## src/rtl/i2c_slave_regfile.sv

```systemverilog
// I2C target exposing a NUM_REGS x 8 register file with an auto-incrementing pointer.
// Optional SCL/SDA glitch filter is enabled by defining I2C_GLITCH_FILT_EN.
module i2c_slave_regfile #(
    parameter logic [6:0] DEV_ADDR    = 7'h51,
    parameter int         NUM_REGS    = 16,
    parameter int         SYNC_STAGES = 2,
    parameter int         FILT_LEN    = 4
) (
    input  logic                  clk,
    input  logic                  rst_n,
    input  logic                  scl_in,
    input  logic                  sda_in,
    output logic                  sda_oe,
    output logic [NUM_REGS*8-1:0] regs_flat,
    output logic                  wr_strobe,
    output logic [7:0]            wr_idx,
    output logic                  busy
);

    localparam int PW = (NUM_REGS > 1) ? $clog2(NUM_REGS) : 1;

    typedef enum logic [3:0] {
        S_IDLE,
        S_ADDR,
        S_ACK_A,
        S_PTR,
        S_ACK_P,
        S_WDATA,
        S_ACK_W,
        S_RDATA,
        S_MACK,
        S_WAIT
    } state_t;

    logic [SYNC_STAGES-1:0] scl_sync;
    logic [SYNC_STAGES-1:0] sda_sync;
    logic                   scl_r;
    logic                   sda_r;
    logic                   scl_s;
    logic                   sda_s;
    logic                   scl_q;
    logic                   sda_q;

    always_ff @(posedge clk or negedge rst_n) begin
        if (!rst_n) begin
            scl_sync <= '1;
            sda_sync <= '1;
        end else begin
            scl_sync <= {scl_sync[SYNC_STAGES-2:0], scl_in};
            sda_sync <= {sda_sync[SYNC_STAGES-2:0], sda_in};
        end
    end

    assign scl_r = scl_sync[SYNC_STAGES-1];
    assign sda_r = sda_sync[SYNC_STAGES-1];

`ifdef I2C_GLITCH_FILT_EN
    localparam int FW = $clog2(FILT_LEN + 1);

    logic [1:0]    raw;
    logic [1:0]    filt_q;
    logic [FW-1:0] filt_cnt [2];

    assign raw = {scl_r, sda_r};

    // A level is accepted only after FILT_LEN consecutive cycles of disagreement.
    always_ff @(posedge clk or negedge rst_n) begin
        if (!rst_n) begin
            filt_q      <= '1;
            filt_cnt[0] <= '0;
            filt_cnt[1] <= '0;
        end else begin
            for (int i = 0; i < 2; i++) begin
                if (raw[i] == filt_q[i]) begin
                    filt_cnt[i] <= '0;
                end else if (filt_cnt[i] == FW'(FILT_LEN - 1)) begin
                    filt_q[i]   <= raw[i];
                    filt_cnt[i] <= '0;
                end else begin
                    filt_cnt[i] <= filt_cnt[i] + 1'b1;
                end
            end
        end
    end

    assign scl_s = filt_q[1];
    assign sda_s = filt_q[0];
`else
    logic unused_filt;

    assign unused_filt = (FILT_LEN > 0);
    assign scl_s       = scl_r;
    assign sda_s       = sda_r;
`endif

    always_ff @(posedge clk or negedge rst_n) begin
        if (!rst_n) begin
            scl_q <= 1'b1;
            sda_q <= 1'b1;
        end else begin
            scl_q <= scl_s;
            sda_q <= sda_s;
        end
    end

    logic scl_rise;
    logic scl_fall;
    logic ev_start;
    logic ev_stop;

    assign scl_rise = scl_s & ~scl_q;
    assign scl_fall = ~scl_s & scl_q;
    assign ev_start = scl_s & scl_q & sda_q & ~sda_s;
    assign ev_stop  = scl_s & scl_q & ~sda_q & sda_s;

    state_t     state;
    state_t     state_nxt;
    logic [3:0] cnt;
    logic [3:0] cnt_nxt;
    logic [7:0] sh;
    logic [7:0] ptr;
    logic [7:0] ptr_nxt;
    logic [7:0] ptr_wrap;
    logic       rw;
    logic       rw_nxt;
    logic       mack_ok;
    logic       mack_nxt;
    logic       oe_nxt;
    logic       busy_nxt;
    logic       wr_en;
    logic       cnt_full;
    logic       rx_state;
    logic       addr_hit;
    logic       ptr_ok;
    logic [7:0] rd_byte;
    logic [7:0] regs [NUM_REGS];

    assign cnt_full = (cnt == 4'd8);
    assign rx_state = (state == S_ADDR) || (state == S_PTR) || (state == S_WDATA);
    assign addr_hit = (sh[7:1] == DEV_ADDR);
    assign ptr_ok   = ({1'b0, sh} < 9'(NUM_REGS));
    assign ptr_wrap = (ptr == 8'(NUM_REGS - 1)) ? 8'd0 : ptr + 8'd1;
    assign rd_byte  = regs[ptr[PW-1:0]];

    always_ff @(posedge clk or negedge rst_n) begin
        if (!rst_n) begin
            state <= S_IDLE;
        end else begin
            state <= state_nxt;
        end
    end

    always_comb begin
        state_nxt = state;
        unique case (1'b1)
            ev_start: state_nxt = S_ADDR;
            ev_stop:  state_nxt = S_IDLE;
            default: begin
                unique case (state)
                    S_ADDR: begin
                        if (scl_fall && cnt_full) begin
                            state_nxt = addr_hit ? S_ACK_A : S_IDLE;
                        end
                    end
                    S_ACK_A: begin
                        if (scl_fall) begin
                            state_nxt = rw ? S_RDATA : S_PTR;
                        end
                    end
                    S_PTR: begin
                        if (scl_fall && cnt_full) begin
                            state_nxt = ptr_ok ? S_ACK_P : S_IDLE;
                        end
                    end
                    S_ACK_P, S_ACK_W: begin
                        if (scl_fall) begin
                            state_nxt = S_WDATA;
                        end
                    end
                    S_WDATA: begin
                        if (scl_fall && cnt_full) begin
                            state_nxt = S_ACK_W;
                        end
                    end
                    S_RDATA: begin
                        if (scl_fall && cnt_full) begin
                            state_nxt = S_MACK;
                        end
                    end
                    S_MACK: begin
                        if (scl_rise && sda_s) begin
                            state_nxt = S_WAIT;
                        end else if (scl_fall && mack_ok) begin
                            state_nxt = S_RDATA;
                        end
                    end
                    default: state_nxt = state;
                endcase
            end
        endcase
    end

    always_comb begin
        oe_nxt   = sda_oe;
        busy_nxt = busy;
        cnt_nxt  = cnt;
        ptr_nxt  = ptr;
        rw_nxt   = rw;
        mack_nxt = mack_ok;
        wr_en    = 1'b0;
        unique case (1'b1)
            ev_start: begin
                oe_nxt   = 1'b0;
                cnt_nxt  = 4'd0;
                mack_nxt = 1'b0;
            end
            ev_stop: begin
                oe_nxt   = 1'b0;
                busy_nxt = 1'b0;
                cnt_nxt  = 4'd0;
                mack_nxt = 1'b0;
            end
            default: begin
                if (rx_state && scl_rise && !cnt_full) begin
                    cnt_nxt = cnt + 4'd1;
                end
                unique case (state)
                    S_ADDR: begin
                        if (scl_fall && cnt_full) begin
                            cnt_nxt = 4'd0;
                            if (addr_hit) begin
                                oe_nxt   = 1'b1;
                                busy_nxt = 1'b1;
                                rw_nxt   = sh[0];
                            end else begin
                                busy_nxt = 1'b0;
                            end
                        end
                    end
                    S_ACK_A: begin
                        if (scl_fall) begin
                            cnt_nxt = rw ? 4'd1 : 4'd0;
                            oe_nxt  = rw ? ~rd_byte[7] : 1'b0;
                        end
                    end
                    S_PTR: begin
                        if (scl_fall && cnt_full) begin
                            cnt_nxt = 4'd0;
                            if (ptr_ok) begin
                                ptr_nxt = sh;
                                oe_nxt  = 1'b1;
                            end else begin
                                busy_nxt = 1'b0;
                            end
                        end
                    end
                    S_ACK_P, S_ACK_W: begin
                        if (scl_fall) begin
                            oe_nxt  = 1'b0;
                            cnt_nxt = 4'd0;
                        end
                    end
                    S_WDATA: begin
                        if (scl_fall && cnt_full) begin
                            wr_en   = 1'b1;
                            ptr_nxt = ptr_wrap;
                            oe_nxt  = 1'b1;
                            cnt_nxt = 4'd0;
                        end
                    end
                    S_RDATA: begin
                        if (scl_fall) begin
                            if (cnt_full) begin
                                oe_nxt  = 1'b0;
                                cnt_nxt = 4'd0;
                            end else begin
                                oe_nxt  = ~rd_byte[3'(4'd7 - cnt)];
                                cnt_nxt = cnt + 4'd1;
                            end
                        end
                    end
                    S_MACK: begin
                        // Pointer advances on the ACK rise so the next fall drives the new byte.
                        if (scl_rise && !sda_s) begin
                            mack_nxt = 1'b1;
                            ptr_nxt  = ptr_wrap;
                        end else if (scl_fall && mack_ok) begin
                            mack_nxt = 1'b0;
                            oe_nxt   = ~rd_byte[7];
                            cnt_nxt  = 4'd1;
                        end
                    end
                    S_WAIT: oe_nxt = 1'b0;
                    default: oe_nxt = sda_oe;
                endcase
            end
        endcase
    end

    always_ff @(posedge clk or negedge rst_n) begin
        if (!rst_n) begin
            cnt       <= 4'd0;
            sh        <= 8'd0;
            ptr       <= 8'd0;
            rw        <= 1'b0;
            mack_ok   <= 1'b0;
            sda_oe    <= 1'b0;
            busy      <= 1'b0;
            wr_strobe <= 1'b0;
            wr_idx    <= 8'd0;
            for (int i = 0; i < NUM_REGS; i++) begin
                regs[i] <= 8'd0;
            end
        end else begin
            cnt       <= cnt_nxt;
            ptr       <= ptr_nxt;
            rw        <= rw_nxt;
            mack_ok   <= mack_nxt;
            sda_oe    <= oe_nxt;
            busy      <= busy_nxt;
            wr_strobe <= wr_en;
            if (scl_rise) begin
                sh <= {sh[6:0], sda_s};
            end
            if (wr_en) begin
                wr_idx             <= ptr;
                regs[ptr[PW-1:0]]  <= sh;
            end
        end
    end

    for (genvar g = 0; g < NUM_REGS; g++) begin : g_flat
        assign regs_flat[g*8 +: 8] = regs[g];
    end

endmodule
```

## config.mk

```make
export PLATFORM = ihp-sg13g2
export DESIGN_NAME = i2c_slave_regfile
export DESIGN_NICKNAME = d
export VERILOG_FILES = /design/src/rtl/i2c_slave_regfile.sv
export SDC_FILE = /design/constraint.sdc
export NUM_CORES = 1
export LEC_CHECK = 0
export ABC_AREA = 1
export BUFFER_PORTS_ARGS = -buffer_cell sg13g2_buf_2
export CORE_AREA = 25 25 248 251
export CTS_CLUSTER_DIAMETER = 60
export DETAILED_ROUTE_END_ITERATION = 8
export DIE_AREA = 0 0 273 276
export GPL_TIMING_DRIVEN = 0
export MAX_ROUTING_LAYER = Metal4
export PLACE_DENSITY_LB_ADDON = 0.2
export SYNTH_ARGS = -nofsm -noshare
export SYNTH_HDL_FRONTEND = slang
export SYNTH_SLANG_ARGS = --single-unit
```

## constraint.sdc

```tcl
create_clock -name clk -period 1.7 [get_ports clk]
set_clock_uncertainty 0.1 [all_clocks]
set_input_delay 0.17 -clock clk [delete_from_list [all_inputs] [get_ports clk]]
set_output_delay 0.17 -clock clk [all_outputs]
set_load 0.05 [all_outputs]
```

## ihp-sg13g2_excerpts/config.mk

```make
# Some lines of ihp-sg13g2/config.mk
# The design's config.mk overrides what is set with ?=.
export DONT_USE_CELLS += \
sg13g2_lgcp_1 \
sg13g2_sighold \
sg13g2_slgcp_1 \
sg13g2_dfrbp_2
export CORE_MARGIN ?= 17.5
export PLACE_DENSITY ?= 0.65
export MIN_ROUTING_LAYER    ?= Metal2
export MAX_ROUTING_LAYER    ?= Metal5
```

## ihp-sg13g2_excerpts/tech.lef

```lef
# Some lines of ihp-sg13g2/lef/sg13g2_tech.lef
LAYER Metal1
  TYPE ROUTING ;
  DIRECTION HORIZONTAL ;
  PITCH 0.42 ;
  WIDTH 0.16 ;
END Metal1
LAYER Metal2
  TYPE ROUTING ;
  DIRECTION VERTICAL ;
  PITCH 0.48 ;
  WIDTH 0.20 ;
END Metal2
LAYER Metal3
  TYPE ROUTING ;
  DIRECTION HORIZONTAL ;
  PITCH 0.42 ;
  WIDTH 0.20 ;
END Metal3
LAYER Metal4
  TYPE ROUTING ;
  DIRECTION VERTICAL ;
  PITCH 0.48 ;
  WIDTH 0.20 ;
END Metal4
LAYER Metal5
  TYPE ROUTING ;
  DIRECTION HORIZONTAL ;
  PITCH 0.42 ;
  WIDTH 0.20 ;
END Metal5
# Some lines of ihp-sg13g2/lef/sg13g2_stdcell.lef
SITE CoreSite
  CLASS CORE ;
  SIZE 0.48 BY 3.78 ;
END CoreSite
```

## ihp-sg13g2_excerpts/setRC.tcl

```tcl
# Some lines of ihp-sg13g2/setRC.tcl
# kohm/um and pF/um, for estimates until the routed wires are extracted.
set_layer_rc -layer Metal2 -resistance 2.53519E-03 -capacitance 1.69121E-04
set_layer_rc -layer Metal3 -resistance 1.54329E-03 -capacitance 1.82832E-04
set_layer_rc -layer Metal4 -resistance 6.31424E-04 -capacitance 1.66454E-04
set_layer_rc -layer Metal5 -resistance 6.84051E-04 -capacitance 8.57431E-05
set_wire_rc -signal -resistance 2.07259E-03 -capacitance 1.73072E-04
set_wire_rc -clock -resistance 2.48603E-03 -capacitance 1.44812E-04
```

## ihp-sg13g2_excerpts/cells.lib

```liberty
/* Parts of the Liberty data used for synthesis and timing (excerpt, values as in the source). It
   holds, for a selection of cell families, the type with the most total area after synthesis of the
   first run. Some cells of the worst setup path after synthesis of the first run are included.
   Delay tables are given for some arcs of that path, cut to the rows and columns near its slews and
   loads. Further tables are examples, with their first few index points only. Everything else is
   left out. */
/* ihp-sg13g2/lib/sg13g2_stdcell_typ_1p20V_25C.lib */
library (sg13g2_stdcell_typ_1p20V_25C) {
  delay_model : table_lookup;
  capacitive_load_unit (1,pf);
  leakage_power_unit : "1pW";
  time_unit : "1ns";
  voltage_unit : "1V";
  nom_temperature : 25;
  nom_voltage : 1.2;
  operating_conditions (sg13g2_stdcell_typ_1p20V_25C) {
    process : 1;
    temperature : 25;
    voltage : 1.2;
  }
  power_lut_template (POWER_7x7ds1) {
    variable_1 : input_transition_time;
    variable_2 : total_output_net_capacitance;
  }
  lu_table_template (TIMING_DELAY_7x7ds1) {
    variable_1 : input_net_transition;
    variable_2 : total_output_net_capacitance;
  }
  power_lut_template (passive_POWER_7x1ds1) {
    variable_1 : input_transition_time;
  }
  cell (sg13g2_a21oi_1) {
    area : 9.072;
    cell_leakage_power : 114.477;
    pin (Y) {
      direction : "output";
      function : "!((A1*A2)+B1)";
    }
    pin (A1) {
      direction : "input";
      capacitance : 0.00301392;
      rise_capacitance : 0.00298592;
      fall_capacitance : 0.00304192;
    }
    pin (A2) {
      direction : "input";
      capacitance : 0.00304949;
      rise_capacitance : 0.00309582;
      fall_capacitance : 0.00300316;
    }
    pin (B1) {
      direction : "input";
      capacitance : 0.00287829;
      rise_capacitance : 0.0029488;
      fall_capacitance : 0.00280779;
    }
  }
  cell (sg13g2_buf_4) {
    area : 14.5152;
    pin (X) {
      direction : "output";
      function : "A";
      timing () {
        related_pin : "A";
        timing_sense : positive_unate;
        timing_type : combinational;
        cell_fall (TIMING_DELAY_7x7ds1) {
          index_1 ("0.0186, 0.0966");
          index_2 ("0.001, 0.0936, 0.156");
          values ( \
            "0.0624446, 0.126646, 0.162059", \
            "0.0998451, 0.165055, 0.200625" \
          );
        }
      }
    }
    pin (A) {
      direction : "input";
      capacitance : 0.00370215;
      rise_capacitance : 0.0038592;
      fall_capacitance : 0.00354511;
    }
  }
  cell (sg13g2_dfrbpq_1) {
    area : 48.9888;
    cell_leakage_power : 510.516;
    pin (Q) {
      direction : "output";
      function : "IQ";
      timing () {
        related_pin : "CLK";
        timing_sense : non_unate;
        timing_type : rising_edge;
        cell_fall (TIMING_DELAY_7x7ds1) {
          index_1 ("0.0186, 0.0966");
          index_2 ("0.001, 0.0234, 0.039");
          values ( \
            "0.154285, 0.209118, 0.243731", \
            "0.191894, 0.246853, 0.281603" \
          );
        }
      }
    }
    pin (CLK) {
      direction : "input";
      capacitance : 0.00276968;
      rise_capacitance : 0.00296935;
      fall_capacitance : 0.00253673;
      internal_power () {
        rise_power (passive_POWER_7x1ds1) {
          index_1 ("0.0186, 0.0966, 0.174");
          values ( \
            "0.0110468, 0.0106605, 0.0106869" \
          );
        }
      }
    }
    pin (D) {
      direction : "input";
      capacitance : 0.00141962;
      rise_capacitance : 0.00140953;
      fall_capacitance : 0.00142972;
    }
    pin (RESET_B) {
      direction : "input";
      capacitance : 0.00508666;
      rise_capacitance : 0.00509659;
      fall_capacitance : 0.00507838;
    }
    ff (IQ,IQN) {
      clear : "RESET_B'";
      clocked_on : "CLK";
      next_state : "D";
    }
  }
  cell (sg13g2_inv_8) {
    area : 18.144;
    pin (Y) {
      direction : "output";
      function : "!(A)";
      timing () {
        related_pin : "A";
        timing_sense : negative_unate;
        timing_type : combinational;
        cell_fall (TIMING_DELAY_7x7ds1) {
          index_1 ("0.0186, 0.0966");
          index_2 ("0.001, 0.1872");
          values ( \
            "0.0159371, 0.0723144", \
            "0.0310848, 0.117886" \
          );
        }
      }
    }
    pin (A) {
      direction : "input";
      capacitance : 0.0224507;
      rise_capacitance : 0.0228521;
      fall_capacitance : 0.0220493;
    }
  }
  cell (sg13g2_nand2_1) {
    area : 7.2576;
    cell_leakage_power : 81.2456;
    pin (Y) {
      direction : "output";
      function : "!(A*B)";
      timing () {
        related_pin : "A";
        timing_sense : negative_unate;
        timing_type : combinational;
        cell_rise (TIMING_DELAY_7x7ds1) {
          index_1 ("0.0186, 0.0966");
          index_2 ("0.001, 0.0234");
          values ( \
            "0.022718, 0.0868603", \
            "0.0437056, 0.129513" \
          );
        }
      }
      internal_power () {
        related_pin : "B";
        rise_power (POWER_7x7ds1) {
          index_1 ("0.0186, 0.0966");
          index_2 ("0.001, 0.0234");
          values ( \
            "0.00191815, 0.00206323", \
            "0.00176814, 0.00192937" \
          );
        }
      }
    }
    pin (A) {
      direction : "input";
      capacitance : 0.00288593;
      rise_capacitance : 0.00292764;
      fall_capacitance : 0.00284422;
    }
    pin (B) {
      direction : "input";
      capacitance : 0.00297812;
      rise_capacitance : 0.00309603;
      fall_capacitance : 0.0028602;
    }
  }
  cell (sg13g2_nor2_1) {
    area : 7.2576;
    cell_leakage_power : 82.9235;
    pin (Y) {
      direction : "output";
      function : "!(A+B)";
    }
    pin (A) {
      direction : "input";
      capacitance : 0.00304068;
      rise_capacitance : 0.00301218;
      fall_capacitance : 0.00306918;
    }
    pin (B) {
      direction : "input";
      capacitance : 0.00291906;
      rise_capacitance : 0.00299277;
      fall_capacitance : 0.00284534;
    }
  }
  cell (sg13g2_nor2_2) {
    area : 10.8864;
    pin (Y) {
      direction : "output";
      function : "!(A+B)";
      timing () {
        related_pin : "B";
        timing_sense : negative_unate;
        timing_type : combinational;
        cell_rise (TIMING_DELAY_7x7ds1) {
          index_1 ("0.0186, 0.0966");
          index_2 ("0.001, 0.0234, 0.039");
          values ( \
            "0.0310609, 0.0993172, 0.144975", \
            "0.0515849, 0.133242, 0.179925" \
          );
        }
      }
    }
    pin (A) {
      direction : "input";
      capacitance : 0.00580332;
      rise_capacitance : 0.0057576;
      fall_capacitance : 0.00584904;
    }
    pin (B) {
      direction : "input";
      capacitance : 0.00560432;
      rise_capacitance : 0.00575112;
      fall_capacitance : 0.00545751;
    }
  }
  cell (sg13g2_o21ai_1) {
    area : 9.072;
    cell_leakage_power : 126.64;
    pin (Y) {
      direction : "output";
      function : "!((A1+A2)*B1)";
    }
    pin (A1) {
      direction : "input";
      capacitance : 0.00337155;
      rise_capacitance : 0.00346418;
      fall_capacitance : 0.00327892;
    }
    pin (A2) {
      direction : "input";
      capacitance : 0.0033406;
      rise_capacitance : 0.00352754;
      fall_capacitance : 0.00315366;
    }
    pin (B1) {
      direction : "input";
      capacitance : 0.00320963;
      rise_capacitance : 0.00329962;
      fall_capacitance : 0.00311964;
    }
  }
}
```

# The excerpt's cells in the synthesized netlist of the first run

Instances and area:

| library cell     | number | area of all instances (um^2) |
|---|---|---|
| dfrbpq_1         | 171    | 8377.1 |
| nand2_1          | 290    | 2104.7 |
| o21ai_1          | 159    | 1442.4 |
| nor2_1           | 109    | 791.1 |
| a21oi_1          | 40     | 362.9 |
| buf_4            | 12     | 174.2 |
| nor2_2           | 8      | 87.1 |
| inv_8            | 1      | 18.1 |
| other types (23) | 208    | 1842.8 |
| total            | 998    | 15200.4 |

# Worst setup path after synthesis of the first run, arc by arc

Ideal clock, no wire load.

Path type: register to register
Launch clock arrival: 0.0000 ns

Arc by arc:

| library cell | arc      | edges        | input slew (ns) | load (pF) | arc delay (ns) |
|---|---|---|---|---|---|
| dfrbpq_1     | CLK to Q | rise to fall | 0.0000          | 0.0084    | 0.1635 |
| buf_8        | A to X   | fall to fall | 0.0358          | 0.0233    | 0.0791 |
| nor2_2       | A to Y   | fall to rise | 0.0249          | 0.0119    | 0.0740 |
| inv_2        | A to Y   | rise to fall | 0.0701          | 0.0082    | 0.0400 |
| nor3_2       | C to Y   | fall to rise | 0.0276          | 0.0118    | 0.0980 |
| inv_2        | A to Y   | rise to fall | 0.1110          | 0.0112    | 0.0554 |
| nor2_2       | B to Y   | fall to rise | 0.0387          | 0.0058    | 0.0516 |
| inv_2        | A to Y   | rise to fall | 0.0461          | 0.0170    | 0.0459 |
| nor2_2       | B to Y   | fall to rise | 0.0362          | 0.0087    | 0.0602 |
| buf_8        | A to X   | rise to rise | 0.0565          | 0.0451    | 0.0916 |
| inv_8        | A to Y   | rise to fall | 0.0372          | 0.0278    | 0.0287 |
| nor3_2       | C to Y   | fall to rise | 0.0200          | 0.0170    | 0.1194 |
| nand2_2      | A to Y   | rise to fall | 0.1439          | 0.0206    | 0.1141 |
| buf_4        | A to X   | fall to fall | 0.0910          | 0.0309    | 0.1182 |
| nand2_1      | A to Y   | fall to rise | 0.0402          | 0.0033    | 0.0357 |
| o21ai_1      | B1 to Y  | rise to fall | 0.0562          | 0.0014    | 0.0426 |

Data arrival time: 1.2181 ns
Required time: 1.4736 ns
Slack: 0.2555 ns

==> impl_metrics.ini, run 1 <==
[floorplanning]
fp-row-count = 59
die_w_um = 273
core_um2 = 49600
die_h_um = 276
start_util = 0.307
taps = 0
die-area_um2 = 75300
pin_count = 143

[global_route]
track_usage = 0.118
grt-ovfl-total = 0
grt_max_degree = 17
antenna_found_initial = 0
grt_pass1_wl_mm = 69.8
grt_pass1_vias = 8307

[outcome]
outcome = finished with violations
violations = fanout limit

[clock_tree]
cts_sinks = 171
clk_latency_ps = 370
cts_tree = built
numCtsBuffers = 49
path_clk_slew_ps = 30
cts.htree.levels = 5
cts-root-buf = buf_8
cts_buffer_depth = 3

[sta]
setup_viol = 0
fin_crit_ps = 1670
hold_viol_final = 0
min_period_over_period = 0.980
drv_slew = 0
max_freq_mhz = 600
worst_pin_slew_ps = 343
grt_setup_unrepaired = yes
drv_fanout = 1
maxSlewHeadroom = 0.863

[synth]
post_synth_num_cell_types = 31
synth_largest_area_cell = dfrbpq_1
synthTopCellsByArea = dfrbpq_1, nand2_1, o21ai_1
synth.most_common_cell = nand2_1
yosys_most_used_dff = dfrbpq_1
syn-num-nets = 1002
yosysWarnings = 1
yosysTopAreaCellShare = 0.551
synth_common_cells = nand2_1, dfrbpq_1, o21ai_1
yosys_register_bits = 171
ys_seq_area_frac = 0.551
syn_area_per_cell_um2 = 15.2
netlist_area_um2 = 15200
syn_inst = 998

[critical_path]
crit_path_start_kind = register
worstPathRequired_ps = 1850
critPathBufInv = 5
worst_setup_path_end_kind = register
crit_arrival_ps = 1810
crit_slowest_cell = dfrbpq_2
path_cells = buf_8 > inv_8 > nor2_1 > buf_8 > buf_4 > buf_8 > a22oi_1 > a21oi_2 > nor2_2 > nand2_2 > nand2_1 > nand3_1 > nand2_2 > nand2_2 > a21oi_2
path_delay_family = simple AND/OR/NAND/NOR gates
max_stage_delay_ps = 190
crit_fanout = 8
crit_type = register to register

[final_layout]
drive_gt1_frac = 0.280
area_growth_pct = 32.2
nets = 1332
layoutNonFillerInstCount = 1337
n_antenna_cell = 0
final_util = 0.405

[pwr]
p_clk_frac = 0.324
p_int_uw = 9590
seqPwrFrac = 0.448
p_comb_frac = 0.227
leakagePower_uw = 1.95
p_per_area_nw_per_um2 = 645
netSwitchingFraction = 0.260
total_power_uw = 13000
vdd_drop_max_v = 0.0123
p_sw_uw = 3370

[routing]
wl_metal2_mm = 24.6
routed.top_layer = Metal4
wirelength_mm = 49.8
first_iter_violations = 561
routed-via-count = 8249
wl_per_cell_um = 37.2
dr.pass1.iters = 4
metal4_length_mm = 1.06
ant_nets = 0
routed-wl-metal3_mm = 24.1
viasPerCell = 6.17
drc = 0

[placed_design]
placedCellCount = 1220
hpwlAfterDp_mm = 37.8
port_buffers = 142
place_congestion = 0.625

[min_path]
min_path_type = register to register

[run]
maxCapViolCount = 0
==> logic make-up after synthesis <==
kind of cell,Yosys count,share of synthesized area
xor gates and xnor gates,2,0.00191
AOI/OAI and AO/OA,219,0.134
muxes,2,0.00239
DFF,171,0.551
buffers and inverters,107,0.0554
and+or+nand+nor,497,0.256
==> cell usage in the layout, fill, tap and decap left out, drive strengths merged <==
| cell | instances |
|---|---|
| a221oi | 1 |
| nor2 | 117 |
| nand3 | 35 |
| dfrbpq | 171 |
| or2 | 1 |
| a21o | 2 |
| dlygate4sd3 | 2 |
| nand2b | 3 |
| and2 | 1 |
| a21oi | 40 |
| nor3 | 15 |
| mux2 | 2 |
| nand2 | 305 |
| nor4 | 6 |
| inv | 67 |
| nand4 | 3 |
| a22oi | 17 |
| buf | 377 |
| and3 | 2 |
| o21ai | 159 |
| nand3b | 1 |
| nor2b | 8 |
| xnor2 | 2 |
==> registers in the layout (all words and copies together) (netlist names) <==
signal     cells
regs_flat    128
ptr            8
sh             8
wr_idx         8
cnt            4
state          4
scl_sync       2
sda_sync       2
busy           1
mack_ok        1
rw             1
scl_q          1
sda_oe         1
sda_q          1
wr_strobe      1
==> metrics by stage <==
step / instance area, um^2 / setup TNS (ps) / worst slack, ps / hold slack, ps
2_1_floorplan: 15200 / 0 / 255 / 83.6
3_3_place_gp: 16500 / -172670 / -1070 / 86.7
4_1_cts: 19400 / -4.65 / -4.65 / 93.9
6_report: 20100 / 0 / 33.6 / 94.0
3_5_place_dp: 17100 / -29120 / -835 / 84.2
5_1_grt: 20100 / -1720 / -60.5 / 93.4
==> timing repair <==
item,CTS,global route
endpoints found under the hold margin,2,0
hold buffers,2,0
gates resized for setup,96,103
pin swaps,27,37
setup buffers,39,21
endpoints found under the setup margin,115,116
==> power by group through the flow <==
| stage | sequential [uW] | clock [uW] | combinational [uW] |
|---|---|---|---|
| after floorplan | 5840 | 0 | 1120 |
| after CTS | 5800 | 4220 | 2570 |
| after global placement | 5870 | 0 | 1910 |
| final | 5810 | 4210 | 2950 |
| after detailed placement | 5840 | 0 | 2170 |
| after global routing | 5820 | 4390 | 3140 |
==> worst paths after layout <==
check | from | endpoint | slack (ps) | cells past startpoint
max | ptr[0] | sda_oe | 30 | 15
min | sda_sync[0] | sda_sync[1] | 90 | 0
max reg2reg | ptr[0] | sda_oe | 30 | 15
min reg2reg | sda_sync[0] | sda_sync[1] | 90 | 0
max in group asynchronous | rst_n | regs_flat[65] | 540 | 5
min in group asynchronous | rst_n | sda_q | 270 | 3
==> worst reg2reg max path, delay by kind of cell, from the launching register on <==
kind	cells	stage delay [ps]
AOI/OAI and AO/OA	3	340
DFF	1	190
buffers and inverters	5	440
and+or+nand+nor	7	480
==> final cells by class <==
class                      instances  area, um^2
buffer                            50         728
clock buffer                      49        1500
clock inverter                    11        59.9
fill                            3177       29500
inverter                          56         357
multi-input combinational        720        6230
sequential                       171        8380
timing repair buffer             280        2840
==> per-layer routing <==
layer / vias up / track usage
Metal4: 0 / 0.000452
Metal1: 4090 / -
Metal5: - / -
Metal3: 160 / 0.150
Metal2: 3999 / 0.196
Note: power is estimated with default switching activity, not from simulation.
==> run 2, diff against run 1 <==
- clock period: 1.7 -> 1.53 ns (I/O delays scaled with it)
==> impl_metrics.ini, run 2 (synthesis results as in run 1) <==
[routing]
viasPerCell = 6.13
routed-wl-metal3_mm = 24.2
wirelength_mm = 50.8
drc = 0
dr.pass1.iters = 7
metal4_length_mm = 2.08
wl_metal2_mm = 24.5
ant_nets = 0
first_iter_violations = 575
wl_per_cell_um = 36.7
routed-via-count = 8470

[sta]
max_freq_mhz = 615
setup_viol = 87
drv_fanout = 1
grt_setup_unrepaired = yes
setup-tns-final_ps = -3100
worst_pin_slew_ps = 368
fin_crit_ps = 1630
min_period_over_period = 1.06
setup_ws_ps = -95.8
maxSlewHeadroom = 0.853
hold_viol_final = 0
hold_ws_ps = 93.1
drv_slew = 0

[critical_path]
crit_slowest_cell = dfrbpq_2
r2r_end = sda_oe
crit_type = register to register
max_stage_delay_ps = 270
worst_setup_path_end_kind = register
timing.rr.start = ptr[0]
crit_path_start_kind = register
path_cells = nor2_2 > buf_8 > buf_4 > buf_8 > a22oi_1 > a21oi_1 > nor2_2 > nand2_1 > nand2_1 > nand3_1 > nand2_2 > nand2_2 > a21oi_2
worstPathRequired_ps = 1680
crit_fanout = 8
path_delay_family = simple AND/OR/NAND/NOR gates
crit_cells = 13
critPathBufInv = 3
ff2ff_setup_slack_ps = -100
reg2regPathDepth = 13
crit_path_end = sda_oe
cp-startpoint = ptr[0]
crit_arrival_ps = 1770

[final_layout]
final_cell_mix = nand2_1, buf_2, dfrbpq_1
largest_reg_flops = 128
drive_gt1_frac = 0.342
n_antenna_cell = 0
final_common_cell = nand2_1
final_util = 0.433
layoutNonFillerInstCount = 1382
area_growth_pct = 41.2
nets = 1377

[pwr]
leakagePower_uw = 1.90
p_per_area_nw_per_um2 = 693
vdd_drop_max_v = 0.0157

[floorplanning]
pin_count = 143
start_util = 0.307
fp-row-count = 59
taps = 0
die_h_um = 276
die-area_um2 = 75300
core_um2 = 49600
die_w_um = 273

[global_route]
grt-ovfl-total = 0
grt_pass1_vias = 8435
grt_max_degree = 17
track_usage = 0.119
grt_pass1_wl_mm = 70.5
antenna_found_initial = 0

[clock_tree]
cts_tree = built
cts_sinks = 171
path_clk_slew_ps = 30
cts-root-buf = buf_8
cts_buffer_depth = 3
numCtsBuffers = 49
cts.htree.levels = 5
clk_latency_ps = 370

[placed_design]
placedCellCount = 1220
hpwlAfterDp_mm = 37.8
port_buffers = 142
place_congestion = 0.625

[run]
maxCapViolCount = 0

[outcome]
outcome = finished with violations
violations = fanout limit, setup timing

[min_path]
min_path_type = register to register
[run 2: report_power, final]
| group | internal [uW] | switching [uW] | total (uW) |
|---|---|---|---|
| combinational | 1510 | 2190 | 3700 |
| clock | 3120 | 1550 | 4680 |
| sequential | 6350 | 161 | 6510 |
| total | 11000 | 3900 | 14900 |
[run 2: repair_timing]
| action | 4_1_cts | 5_1_grt |
|---|---|---|
| pin swaps | 48 | 54 |
| hold buffers | 2 | 0 |
| resized for setup | 176 | 184 |
| setup buffers | 72 | 52 |
| setup endpoints to repair | 140 | 153 |
| endpoints found under the hold margin | 2 | 0 |
[run 2: area by class of cell]
class,instances,area (um^2)
plain buffers,46,855
clock inverters,11,59.9
fillers,3078,28100
inverters,56,379
repair buffers,329,3840
flip-flops and latches,171,8390
clock buffers,49,1500
multi-input cells,720,6440
[run 2: worst reg2reg max path, stage delays in order (launching register included)]
cell and delay [ps]:
dfrbpq_2 270, nor2_2 80, buf_8 110, buf_4 110
buf_8 110, a22oi_1 80, a21oi_1 130, nor2_2 110
nand2_1 70, nand2_1 40, nand3_1 100, nand2_2 70
nand2_2 50, a21oi_2 70
[run 2: worst min-delay path by stage]
| stage | start | to | slack, ps | cells after the start |
|---|---|---|---|---|
| 2_1_floorplan | scl_sync[0] | scl_sync[1] | 80 | 0 |
| 3_3_place_gp | scl_sync[0] | scl_sync[1] | 90 | 0 |
| 3_5_place_dp | scl_sync[0] | scl_sync[1] | 80 | 0 |
| 4_1_cts | scl_sync[0] | scl_sync[1] | 90 | 0 |
| 5_1_grt | sda_sync[0] | sda_sync[1] | 90 | 0 |
| 6_report | sda_sync[0] | sda_sync[1] | 90 | 0 |
[run 2: stage by stage]
step | setup WS, ps | total power (uW) | cell area (um^2)
floorplan | 85.5 | 7740 | 15200
global placement | -1230 | 8640 | 16500
detailed placement | -1000 | 8900 | 17100
CTS | -102 | 14300 | 20000
global route | -152 | 15300 | 21500
finish | -95.8 | 14900 | 21500
[run 2: metal layers]
metal	vias up	share of wire	global-route usage
Metal3	236	0.48	0.150
Metal5	-	0	-
Metal2	4044	0.48	0.198
Metal1	4190	-	-
Metal4	0	0.041	0.00113
==> run 3, diff against run 2 <==
==> constraint.sdc (replaced) <==
create_clock -name clk -period 1.53 [get_ports clk]
set_clock_uncertainty 0.1 [all_clocks]
set_input_delay 0 -clock clk [delete_from_list [all_inputs] [get_ports clk]]
set_output_delay 0 -clock clk [all_outputs]
set_load 0.05 [all_outputs]
==> impl_metrics.ini, run 3 (synthesis results as in run 1) <==
[pwr]
total_power_uw = 14900
leakagePower_uw = 1.90
vdd_drop_max_v = 0.0157
p_per_area_nw_per_um2 = 693

[floorplanning]
taps = 0
die_w_um = 273
die-area_um2 = 75300
die_h_um = 276
pin_count = 143
core_um2 = 49600
start_util = 0.307
fp-row-count = 59

[critical_path]
worstPathRequired_ps = 1670
worst_setup_path_end_kind = register
crit_path_start_kind = register
crit_cells = 16
crit_fanout = 8
crit_type = register to register
critPathBufInv = 9
crit_slowest_cell = dfrbpq_2
crit_arrival_ps = 1750
crit_path_frequent_cell = nor2_2
timing.rr.start = cnt[0]
path_delay_family = buffers and inverters
cp-startpoint = cnt[0]
path_cells = nor2_2 > inv_2 > nor3_2 > inv_2 > nor2_2 > inv_4 > nor2_2 > buf_8 > inv_8 > buf_8 > nor2_2 > buf_1 > nand2_2 > buf_8 > buf_16 > o21ai_1
max_stage_delay_ps = 190
reg2regPathDepth = 16

[global_route]
antenna_found_initial = 0
track_usage = 0.119
grt_pass1_vias = 8441
grt_pass1_wl_mm = 70.4
grt_max_degree = 17
grt-ovfl-total = 0

[placed_design]
place_congestion = 0.625
hpwlAfterDp_mm = 37.8
post-place-ws_ps = -1000
port_buffers = 142

[final_layout]
final_cell_mix = nand2_1, buf_2, dfrbpq_1
n_antenna_cell = 0
drive_gt1_frac = 0.341
area.sequential_um2 = 8390
nets = 1379
area_growth_pct = 41.5
fillers = 3074
multi_input_area_um2 = 6440
final_common_cell = nand2_1
largest_reg_flops = 128

[routing]
routed-via-count = 8475
first_iter_violations = 557
wl_per_cell_um = 36.7
viasPerCell = 6.12
ant_nets = 0
routed.top_layer = Metal4
metal4_length_mm = 1.62
routed-wl-metal3_mm = 24.2
wl_metal2_mm = 24.9
wirelength_mm = 50.8
dr.pass1.iters = 4
drc = 0

[sta]
maxSlewHeadroom = 0.854
drv_slew = 0
setup-tns-final_ps = -3280
grt_setup_unrepaired = yes
worst_pin_slew_ps = 366
hold_viol_final = 0
drv_fanout = 1
fin_crit_ps = 1610
setup_viol = 84
setup_ws_ps = -78.4
max_freq_mhz = 622
min_period_over_period = 1.05
hold_ws_ps = 81.1

[clock_tree]
cts_tree = built
cts.htree.levels = 5
cts-root-buf = buf_8
clk_latency_ps = 380
path_clk_slew_ps = 30
cts_buffer_depth = 3
cts_sinks = 171
numCtsBuffers = 49

[min_path]
min_path_type = input port to async pin

[run]
maxCapViolCount = 0

[outcome]
violations = fanout limit, setup timing
outcome = finished with violations
==> run 3: cell types whose count changed in the layout (fill, tap and decap cells not counted), sizes merged <==
cell	before	now
dlygate4sd3	2	4
==> run 3: power breakdown <==
part,total (uW),switching [uW],internal [uW]
logic,3700,2180,1510
registers,6510,161,6350
clock network,4690,1560,3130
==> run 3: final cells by class <==
type | instances | area share
flip-flops and latches | 171 | 0.390
plain buffers | 46 | 0.0397
multi-input cells | 720 | 0.300
clock buffers | 49 | 0.0700
inverters | 56 | 0.0176
repair buffers | 331 | 0.180
clock inverters | 11 | 0.00278
==> run 3: final timing paths <==
| path | end | slack (ps) |
|---|---|---|
| max in group asynchronous | regs_flat[65] | 550 |
| min reg2reg | sda_sync[1] | 90 |
| min in group clk | sda_sync[1] | 90 |
| min | sda_q | 80 |
| max reg2reg | regs_flat[14] | -80 |
| max | regs_flat[14] | -80 |
==> run 3: layer usage <==
metal | vias to the layer above | global-route usage
Metal1 | 4199 | -
Metal2 | 4065 | 0.198
Metal3 | 211 | 0.150
Metal4 | 0 | 0.00113
Metal5 | - | -
==> run 3: worst min-delay path, stage by stage <==
cell and delay, ps:
buf_2 50, buf_1 180, buf_1 190
==> run 3: per-stage QoR <==
stage,utilization,area [um^2],std cells
3_5_place_dp,0.344,17100,1220
5_1_grt,0.434,21500,1384
4_1_cts,0.404,20000,1342
6_report,0.434,21500,1384
3_3_place_gp,0.333,16500,1140
2_1_floorplan,-,15200,998
==> run 3: what timing repair did <==
item                                   in CTS  in global routing
resized for setup                         176                184
hold buffers                                4                  0
endpoints found under the hold margin       2                  0
setup buffers                              72                 52
pin swaps                                  48                 54
setup endpoints to repair                 140                153
